--- src/rtl/seg_scan_ctrl.sv ---
// seg_scan_ctrl: time-multiplexed HH:MM scan controller driving one shared
// BCD-to-seven-segment decoder, with inter-digit blanking, leading hour-tens
// zero suppression and frame-aligned (tear-free) display snapshots.
module seg_scan_ctrl #(
    parameter int DWELL_CYCLES = 1000,
    parameter int BLANK_CYCLES = 50
) (
    input  logic       clk,
    input  logic       rst_n,
    input  logic       en,
    input  logic       upd,
    input  logic [7:0] hh_bcd,
    input  logic [7:0] mm_bcd,
    input  logic       pm,
    input  logic [6:0] seg_in,
    output logic [3:0] bcd_sel,
    output logic [6:0] seg_out,
    output logic [3:0] digit_en,
    output logic       dp,
    output logic       frame_tick
);

    localparam int CNT_MAX = (DWELL_CYCLES > BLANK_CYCLES) ? DWELL_CYCLES : BLANK_CYCLES;
    localparam int CW      = $clog2(CNT_MAX + 1);
    localparam logic [CW-1:0] DWELL_LOAD = CW'(DWELL_CYCLES - 1);
    localparam logic [CW-1:0] BLANK_LOAD = (BLANK_CYCLES > 0) ? CW'(BLANK_CYCLES - 1) : '0;
    localparam logic [3:0]    BCD_OFF    = 4'hF;

    typedef enum logic [1:0] {
        IDLE,
        DWELL,
        BLANK
    } state_t;

    state_t        state, state_nx;
    logic [1:0]    idx, idx_nx;
    logic [CW-1:0] cnt, cnt_nx;
    // {hh[7:0], mm[7:0], pm}
    logic [16:0]   shadow, shadow_nx;
    logic [16:0]   snapshot, snapshot_nx;
    logic          pending, pending_nx;
    logic          advance;
    logic          tick_nx;
    logic [3:0]    nibble;
    logic [3:0]    digit_en_nx, bcd_sel_nx;
    logic          dp_nx;

    // Scan sequencing plus shadow/snapshot bookkeeping for the coming cycle.
    always_comb begin
        state_nx    = state;
        idx_nx      = idx;
        cnt_nx      = cnt;
        shadow_nx   = shadow;
        snapshot_nx = snapshot;
        pending_nx  = pending;
        advance     = 1'b0;
        tick_nx     = 1'b0;

        if (upd) begin
            shadow_nx = {hh_bcd, mm_bcd, pm};
        end

        if (!en) begin
            state_nx = IDLE;
            idx_nx   = 2'd0;
            cnt_nx   = '0;
        end else begin
            case (state)
                IDLE: begin
                    state_nx = DWELL;
                    idx_nx   = 2'd0;
                    cnt_nx   = DWELL_LOAD;
                end
                DWELL: begin
                    if (cnt == '0) begin
                        if (BLANK_CYCLES > 0) begin
                            state_nx = BLANK;
                            cnt_nx   = BLANK_LOAD;
                        end else begin
                            advance = 1'b1;
                        end
                    end else begin
                        cnt_nx = cnt - CW'(1);
                    end
                end
                BLANK: begin
                    if (cnt == '0) begin
                        advance = 1'b1;
                    end else begin
                        cnt_nx = cnt - CW'(1);
                    end
                end
                default: begin
                    state_nx = IDLE;
                end
            endcase
        end

        if (advance) begin
            state_nx = DWELL;
            idx_nx   = idx + 2'd1;
            cnt_nx   = DWELL_LOAD;
            tick_nx  = (idx == 2'd3);
        end

        // The snapshot uses the shadow as it stood before this cycle's upd,
        // so an upd landing on a boundary stays pending for the next frame.
        if (pending && (tick_nx || state == IDLE)) begin
            snapshot_nx = shadow;
            pending_nx  = 1'b0;
        end
        if (upd) begin
            pending_nx = 1'b1;
        end
    end

    // Registered decoder drive derived from the next state and next snapshot.
    always_comb begin
        digit_en_nx = 4'b0000;
        bcd_sel_nx  = BCD_OFF;
        dp_nx       = 1'b0;
        case (idx_nx)
            2'd0:    nibble = snapshot_nx[16:13];
            2'd1:    nibble = snapshot_nx[12:9];
            2'd2:    nibble = snapshot_nx[8:5];
            default: nibble = snapshot_nx[4:1];
        endcase
        if (state_nx == DWELL) begin
            digit_en_nx = 4'b0001 << idx_nx;
            bcd_sel_nx  = (idx_nx == 2'd0 && nibble == 4'd0) ? BCD_OFF : nibble;
            dp_nx       = (idx_nx == 2'd1) && snapshot_nx[0];
        end
    end

    // State, snapshot and registered outputs.
    always_ff @(posedge clk) begin
        if (!rst_n) begin
            state      <= IDLE;
            idx        <= 2'd0;
            cnt        <= '0;
            shadow     <= '0;
            snapshot   <= '0;
            pending    <= 1'b0;
            digit_en   <= 4'b0000;
            bcd_sel    <= BCD_OFF;
            dp         <= 1'b0;
            frame_tick <= 1'b0;
        end else begin
            state      <= state_nx;
            idx        <= idx_nx;
            cnt        <= cnt_nx;
            shadow     <= shadow_nx;
            snapshot   <= snapshot_nx;
            pending    <= pending_nx;
            digit_en   <= digit_en_nx;
            bcd_sel    <= bcd_sel_nx;
            dp         <= dp_nx;
            frame_tick <= tick_nx;
        end
    end

    // Pass decoder segments only while a real digit is lit.
    always_comb begin
        seg_out = 7'h00;
        if (digit_en != 4'b0000 && bcd_sel != BCD_OFF) begin
            seg_out = seg_in;
        end
    end

endmodule
--- config.mk ---
export PLATFORM = ihp-sg13g2
export DESIGN_NAME = seg_scan_ctrl
export DESIGN_NICKNAME = d
export VERILOG_FILES = /design/src/rtl/seg_scan_ctrl.sv
export SDC_FILE = /design/constraint.sdc
export NUM_CORES = 1
export LEC_CHECK = 0
export ABC_AREA = 1
export BUFFER_PORTS_ARGS = -buffer_cell sg13g2_buf_2
export CAP_MARGIN = 20
export CORE_MARGIN = 20
export CORE_UTILIZATION = 39
export CTS_CLUSTER_SIZE = 7
export DETAILED_ROUTE_END_ITERATION = 8
export HOLD_SLACK_MARGIN = 0.1
export PLACE_DENSITY = 0.68
export SLEW_MARGIN = 20
export SYNTH_ARGS = -nofsm -noshare
export SYNTH_HDL_FRONTEND = slang
export SYNTH_SLANG_ARGS = --single-unit
--- constraint.sdc ---
create_clock -name clk -period 2.32 [get_ports clk]
set_clock_uncertainty 0.05 [all_clocks]
set_input_delay 0.348 -clock clk [delete_from_list [all_inputs] [get_ports clk]]
set_output_delay 0.348 -clock clk [all_outputs]
set_load 0.005 [all_outputs]
### Yosys cells after proc, flatten, opt, wreduce, memory -nomap -nowiden

Cells that the tools add are included.
Widths: inputs -> output; s select.

* muxes and demuxes: 21
* $add $sub $neg: 2
* shift-type cells: 1
* equal/unequal tests: 10
* reduce and logical (&&, ||, !) cells: 17
* bitwise operators: 3

Operators by type and width (number)
* $mux 10: 4
* $pmux 10 s3: 1
* $mux 17: 1
* $mux 2: 6
* $pmux 4 s3: 1
* $logic_not 10->1: 1
* $sub 10x1->10 const B: 1
* $ne 4x4->1 const B: 2
* $mux 7: 1
* $eq 2x1->1 const B: 3
* $eq 2x2->1 const B: 3
* $mux 1: 6
* $pmux 2 s3: 1
* $reduce_and 2->1: 3
* $reduce_or 3->1: 2
* $ne 5x1->1 const B: 1
* $logic_and 1x1->1: 4
* $logic_not 2->1: 2
* $logic_not 4->1: 1
* $reduce_bool 4->1: 1
* $shl 1x2->4 const A: 1
* $not 1->1: 3
* $reduce_bool 3->1: 1
* $add 2x1->2 const B: 1
* 3 further kinds: 3

* bits in registers: 59
* word-level logic and storage cells: 65
* bits of input ports: 28
* output and inout port bits: 17

### Depth between registers and ports, before layout

Gate-level depths: netlist of run 1.

* depth in word-level cells: 12
* mapped depth: 18
* depth with buffers taken out: 18

### Worst setup path after synthesis of run 1

OpenSTA, ideal clock, no wires.

* path kind: register to register
* start: register cnt[0]
* end: register bcd_sel[3]
* setup time: 0.121 ns
* stages on the path, launching flop included: 17
* path buffers: 1
* slack: 0.483 ns
* arrival time: 1.666 ns
* cells stage by stage: dfrbpq_1 > nor2_2 > nand4_1 > nor3_2 > nand3_1 > nor3_2 > nand3_1 > nand2_2 > nand2_2 > buf_4 > o21ai_1 > nor2_1 > nor2_2 > nand2_2 > nor2_2 > nand2_2 > nand3_1

* cells in the longest elaborated chain, start to end: 12
* elaborated cells on any way between the ends: 22
* those cells by class: eq/ne (3); mux (11); bitwise (1); reduce/logical (7)

RTL lines
* start: declaration: line 37 `logic [CW-1:0] cnt, cnt_nx;`
* start signal: assignment: line 151 `cnt <= cnt_nx;`
* $logic_not 10->1 (*): line 75, 87
* $mux 1: line 87 `if (cnt == '0) begin`
* $mux 1: line 68 `case (state)`
* $mux 1: line 63 `if (!en) begin`
* $mux 1: line 99 `if (advance) begin`
* $logic_or 1x1->1: line 108 `if (pending && (tick_nx || state == IDLE)) begin`
* $logic_and 1x1->1: line 108
* $mux 17: line 108
* $pmux 4 s3: line 122 `case (idx_nx)`
* $logic_not 4->1: line 130 `bcd_sel_nx = (idx_nx == 2'd0 && nibble == 4'd0) ? BCD_OFF : nibble;`
* $logic_and 1x1->1: line 130
* $reduce_or 3->1 (no line)
* end signal: assignment: line 156 `bcd_sel <= bcd_sel_nx;`
* end: declaration: line 16 `output logic [3:0] bcd_sel,`

Mark *: on every way between the ends. The rest lies on a longest branch, timed or not.
A chain may end at the register's enable or synchronous reset.

### Worst setup path after layout of run 1

* start: register cnt[0]
* end: register bcd_sel[2]

Same word-level chain as after synthesis.

==> impl_results.md, run 1 <==
* Outcome: complete, but fails checks
* Violated checks: max-fanout violations
* Footprint of the multi-input gates at 2029 sq um
* Worst VDD drop at 6863 uV
* Slew Limit Fails at 0
* Clock Latency Late Sink at 0.33 ns
* Fin. Hold Viols at 0
* P_leak at 442.2 nW
* Final Util at 50.19%
* Max Root-Sink Buffers at 2
* Crit-path slowest cell: dfrbpq_1
* Critical Path Max Stage Delay at 0.21 ns
* CTS root buffer: buf_4
* Setup ws final at 0.1413 ns
* Arr. time, crit path at 2.34 ns
* Period utilisation layout at 93.91%
* Critical path, cell by cell: nor2_2 -> nand4_1 -> buf_2 -> nor3_2 -> nand3_1 -> buf_4 -> nor3_2 -> nand3_1 -> nand2_2 -> nand2_2 -> buf_1 -> o21ai_1 -> nor2_1 -> nor2_2 -> nand2_2 -> nor2_2 -> nand2_2 -> nand3_1
* Period minus WS final at 2.179 ns
* Pwr per Cell Area at 371.7 nW/um^2
* CTS H-tree lvls at 4
* Fin cells at 486
* Crit-path max FO at 8
* Most frequent cells in the layout: 59 x dfrbpq_1, 59 x tiehi, 51 x nor2_1, 50 x inv_1, 45 x buf_2
* CP Launch Type: flip-flop
* Syn_area_per_cell at 15.08 sq um
* Worst path most repeated cell: nand2_2
* Sequential share of the synthesized area at 54.46%
* Layout area overhead at 24.58%
* WP data required at 2.48 ns
* Die height at 156.7 microns
* Port Buffers at 44
* Synthesized cell area at 5307 sq um
* FF+latch area at 2890 sq um
* Die Wd at 156.7 microns
* Core area at 13170 sq um
* Fmax at 459.0 MHz
* Clock slew at reported path FFs at 0.03 ns
* Pre-CTS WS at 0.08838 ns
* Well Taps at 0
* First-pass DRT Iterations at 4
* Post-detail-place hpwl at 7.163 mm
* Placed Cells at 460
* First-pass GRT wire length at 14.59 mm
* DR WL/cell at 18.66 microns
* Synth warn at 1
* CTS tree: built
* I/O pin total at 45
* Antenna fix cells at 0
* Full die area at 24540 sq um
* Remaining global-route overflow at 0
* Crit. End Element: flip-flop
* Vias at 2445
* Gp weighted congestion at 0.4946
* Slew @ Worst Pin at 0.2130 ns
* Hold crit path type: in2reg
* Main flop type after synthesis: dfrbpq_1
* Mapped Cells at 352
* Initial antenna violation count at 0
* Number of global-route vias before repair at 2559
* Routed wire length at 9.068 mm
* Total track usage at 5.361%
* Via density at 5.031
* Final setup violating endpoints at 0
* Nets@finish at 511
* Initial Util at 40.29%
* Fraction of layout cells with a size suffix above 1 at 17.08%
* Max-fanout violation count at 1
* Max Cap Viol at 0
* CTS buffer count at 17
* TritonCTS Sinks at 59
* Cell variety after synth at 25
* Largest net degree at the start of global routing at 17
* Drt drc at 0
* Yosys reg bits at 59
* Rows at 30
* DR iter-0 viols at 144
* Antenna Violating Nets Remaining at 0
* Crit path kind: reg2reg
* Max-Slew Margin vs Limit at 91.51%
* Fill cell count at 769
## through the flow
step	instance area, sq um	setup TNS, ns	hold slack [ns]	power, mW
2_1_floorplan	5728	0	0.2190	1.586
3_3_place_gp	6154	0	0.2387	1.641
3_5_place_dp	6154	0	0.2470	1.646
4_1_cts	6574	0	0.1115	2.476
5_1_grt	6612	-0.1392	0.1024	2.551
6_report	6612	0	0.1248	2.458
## synthesized netlist by cell type, types with 3 or more instances
| library cell | instances | area, sq um |
|---|---|---|
| a21oi_1 | 39 | 353.8 |
| buf_1 | 10 | 72.58 |
| dfrbpq_1 | 59 | 2890 |
| inv_1 | 45 | 244.9 |
| nand2_1 | 38 | 275.8 |
| nand2_2 | 8 | 87.09 |
| nand2b_1 | 9 | 81.65 |
| nand3_1 | 20 | 181.4 |
| nand4_1 | 3 | 32.66 |
| nor2_1 | 51 | 370.1 |
| nor2_2 | 7 | 76.20 |
| nor2b_1 | 9 | 81.65 |
| o21ai_1 | 32 | 290.3 |
| xnor2_1 | 5 | 72.58 |
## worst max-delay path, delay by kind of cell (launching register included)
kind                   cells  cell delay [ns]
AND/OR/NAND/NOR           14             1.25
buffers and inverters      3             0.38
flip-flops                 1             0.21
AO/OA/AOI/OAI              1             0.17
## per-layer routing
metal | wire (microns) | part of all wire, % | global-route usage, % | vias up
Metal3 | 4411 | 49 | 9.470 | 23
Metal5 | 0 | 0 | 0 | -
Metal4 | 97 | 1.1 | 0 | 0
Metal2 | 4559 | 50 | 12.26 | 1042
Metal1 | - | - | - | 1380
## flip-flops by register name, summed over array words and instances, names as in the netlist, 2 cells and up
signal    cells
bcd_sel       4
cnt          10
digit_en      4
idx           2
shadow       17
snapshot     17
state         2
## repair_timing
| action | CTS | global route |
|---|---|---|
| setup endpoints to repair | 0 | 5 |
| hold buffers | 0 | 0 |
| setup buffers | 0 | 4 |
| gates resized for setup | 0 | 0 |
## logic make-up (layout without fill, tap and decap cells)
logic type | Yosys count | in the layout | synth area share [%]
compound gates | 72 | 72 | 12.41
xor+xnor | 7 | 7 | 1.915
buf+inv | 61 | 137 | 7.179
flops | 59 | 59 | 54.46
other cells | 1 | 59 | 0.1368
simple gates | 152 | 152 | 23.90
## path summary, 6_finish.rpt
| check | start | end | slack, ns | cells past startpoint |
|---|---|---|---|---|
| max | cnt[0] | bcd_sel[2] | 0.14 | 18 |
| min | upd | shadow[10] | 0.12 | 2 |
| max reg2reg | cnt[0] | bcd_sel[2] | 0.14 | 18 |
| min reg2reg | shadow[2] | shadow[2] | 0.25 | 2 |
## where the power goes
group          internal [mW]  switching [mW]
clock                  0.525           0.292
sequential              1.44          0.0179
combinational         0.0745           0.113
total                   2.03           0.423
## area by class of cell
| type | count | area share [%] |
|---|---|---|
| Timing Repair Buffer | 67 | 8.699 |
| Sequential cell | 59 | 43.72 |
| Clock inverter | 5 | 0.4116 |
| Multi-Input combinational cell | 231 | 30.68 |
| Inverter | 48 | 4.089 |
| Clock buffer | 17 | 5.928 |
| Tie cell | 59 | 6.476 |
Power figures use the tool's default switching activity.
==> run 2, diff against run 1 <==
--- a/config.mk
+++ b/config.mk
@@ -5,15 +5,13 @@
 export SDC_FILE = /design/constraint.sdc
 export NUM_CORES = 1
 export LEC_CHECK = 0
-export ABC_AREA = 1
 export BUFFER_PORTS_ARGS = -buffer_cell sg13g2_buf_2
 export CAP_MARGIN = 20
-export CORE_MARGIN = 20
-export CORE_UTILIZATION = 39
+export CORE_UTILIZATION = 40
 export CTS_CLUSTER_SIZE = 7
 export DETAILED_ROUTE_END_ITERATION = 8
 export HOLD_SLACK_MARGIN = 0.1
-export PLACE_DENSITY = 0.68
+export PLACE_DENSITY = 0.69
 export SLEW_MARGIN = 20
 export SYNTH_ARGS = -nofsm -noshare
 export SYNTH_HDL_FRONTEND = slang
==> impl_results.md, run 2 <==
* Outcome: complete, but fails checks
* Violated checks: max-fanout violations
* Crit-path max FO at 7
* Arr. time, crit path at 2.08 ns
* Pwr per Cell Area at 359.7 nW/um^2
* Number of global-route vias before repair at 2597
* WP data required at 2.48 ns
* Cell variety after synth at 32
* First-pass GRT wire length at 15.90 mm
* Hold crit path type: in2reg
* Metal4 WL at 204 microns
* Final setup TNS at 0 ns
* Mapped Cells at 317
* Sequential share of the synthesized area at 52.49%
* Layout area overhead at 22.47%
* CTS root buffer: buf_4
* Full die area at 23200 sq um
* Most instantiated cells after synthesis: 59 x dfrbpq_1, 38 x a21oi_1, 31 x nand2_1, 27 x and2_1, 19 x nand2b_1
* Placed Cells at 423
* Synth area leader: dfrbpq_1
* Largest cells by area after synthesis: dfrbpq_1 52%, a21oi_1 6.3%, mux2_1 5.6%, and2_1 4.4%, nand2_1 4.1%
* RSZ-0062 raised after global routing: false
* Yosys reg bits at 59
* Largest registers: shadow x17, snapshot x17, cnt x10
* Worst VDD drop at 2985 uV
* Period utilisation layout at 82.71%
* Slew @ Worst Pin at 0.3867 ns
* Vias at 2511
* Initial antenna violation count at 0
* Crit. End Element: flip-flop
* Crit path kind: reg2reg
* Fin cells at 445
* Setup ws final at 0.4010 ns
* Metal3 Wirelength at 4.336 mm
* Port Buffers at 44
* Remaining global-route overflow at 0
* Post-CTS setup buffers at 0
* RR Startpoint: cnt[0]
* R2R setup slack at 0.40 ns
* Max Cap Viol at 0
* Final setup violating endpoints at 0
* Pre-CTS WS at 0.3492 ns
* Post-detail-place hpwl at 7.747 mm
* Fin. Hold Viols at 0
* Hold Path Cell Cnt at 3
* Fraction of layout cells with a size suffix above 1 at 14.83%
* Worst hold slack at 0.1405 ns
* CP Launch Type: flip-flop
* DR WL/cell at 22.23 microns
* Max-Slew Margin vs Limit at 84.58%
* Antenna Violating Nets Remaining at 0
* Period minus WS final at 1.919 ns
* Post_cts resized at 0
* Syn_area_per_cell at 17.37 sq um
* Most common cell in the netlist: dfrbpq_1
* DRT Metal2 WL at 5.334 mm
* Yosys top cell area share at 52.49%
* Rows at 30
* CTS buffer count at 17
* CTS H-tree lvls at 4
* DR iter-0 viols at 114
* Slew Limit Fails at 0
* Core area at 13230 sq um
* Total Power at 2.426 mW
* Synthesized cell area at 5507 sq um
* Hold Path End: shadow[10]
* # hold bufs at CTS at 0
* CTS tree: built
* Min-delay src: hh_bcd[1]
* Main flop type after synthesis: dfrbpq_1
* Clock slew at reported path FFs at 0.03 ns
* TritonCTS Sinks at 59
* Synth warn at 1
* P_leak at 434.9 nW
* Antenna fix cells at 0
* Total track usage at 6.095%
* Die height at 152.3 microns
* I/O pin total at 45
* Drt drc at 0
* Well Taps at 0
* Largest net degree at the start of global routing at 17
* Fmax at 521.1 MHz
* Via density at 5.643
* Clock Latency Late Sink at 0.33 ns
* First-pass DRT Iterations at 4
* Routed wire length at 9.893 mm
* Worst R2R Path Depth at 8
* Max-fanout violation count at 1
* Nets@finish at 470
* Most frequent cells in the layout: 59 x dfrbpq_1, 59 x tiehi, 45 x buf_2, 38 x a21oi_1, 31 x nand2_1
* Gp weighted congestion at 0.4916
* Die Wd at 152.3 microns
* Initial Util at 41.63%
* RR Endpoint: bcd_sel[0]
* Max Root-Sink Buffers at 2
==> run 2: worst max path at each step <==
stage,to,slack (ns),depth (start not counted),start
final,bcd_sel[0],0.40,8,cnt[0]
after global placement,bcd_sel[0],0.41,9,en
after CTS,bcd_sel[0],0.42,8,cnt[0]
after floorplan,bcd_sel[0],0.67,9,en
after detailed placement,bcd_sel[0],0.35,9,en
after global routing,bcd_sel[0],0.25,8,cnt[0]
==> run 2: worst max-delay path: stages (launching register included) <==
cell and delay, ns:
dfrbpq_1 0.23, nor4_2 0.31, and4_1 0.30, nor2_2 0.13
buf_2 0.15, mux4_1 0.19, a221oi_1 0.23, nand3_1 0.13
nand4_1 0.07
==> run 2: layout make-up <==
class,instances,area [sq um]
clock inverter,5,27.22
inverter,12,65.32
multi-input combinational,229,2395
tie,59,428.2
fill,776,6483
clock buffer,17,391.9
sequential,59,2890
timing repair buffer,64,546.1
==> run 2: layer usage <==
layer   track usage (%)  up-vias  part of all wire (%)
Metal5                0        -                  0.17
Metal4                0        3                   2.1
Metal3            9.441       47                    44
Metal2            15.69     1111                    54
Metal1                -     1350                     -
==> run 2: power by group <==
part	switching, mW	internal [mW]
Clock	0.287	0.525
Sequential	0.0231	1.42
Combinational	0.0952	0.0797
==> run 2: stage by stage <==
step | instance area [sq um] | util (%)
2_1_floorplan | 5928 | -
3_3_place_gp | 6325 | 47.82
3_5_place_dp | 6325 | 47.82
4_1_cts | 6744 | 50.99
5_1_grt | 6744 | 50.99
6_report | 6744 | 50.99
==> run 2: cell families after synthesis <==
logic type | Yosys count | synth area share, %
muxes | 20 | 7.677
and+or+nand+nor | 137 | 22.77
DFF | 59 | 52.49
buffers and inverters | 28 | 3.888
other | 1 | 0.1318
xor gates and xnor gates | 2 | 0.5272
AOI/OAI and AO/OA | 70 | 12.52
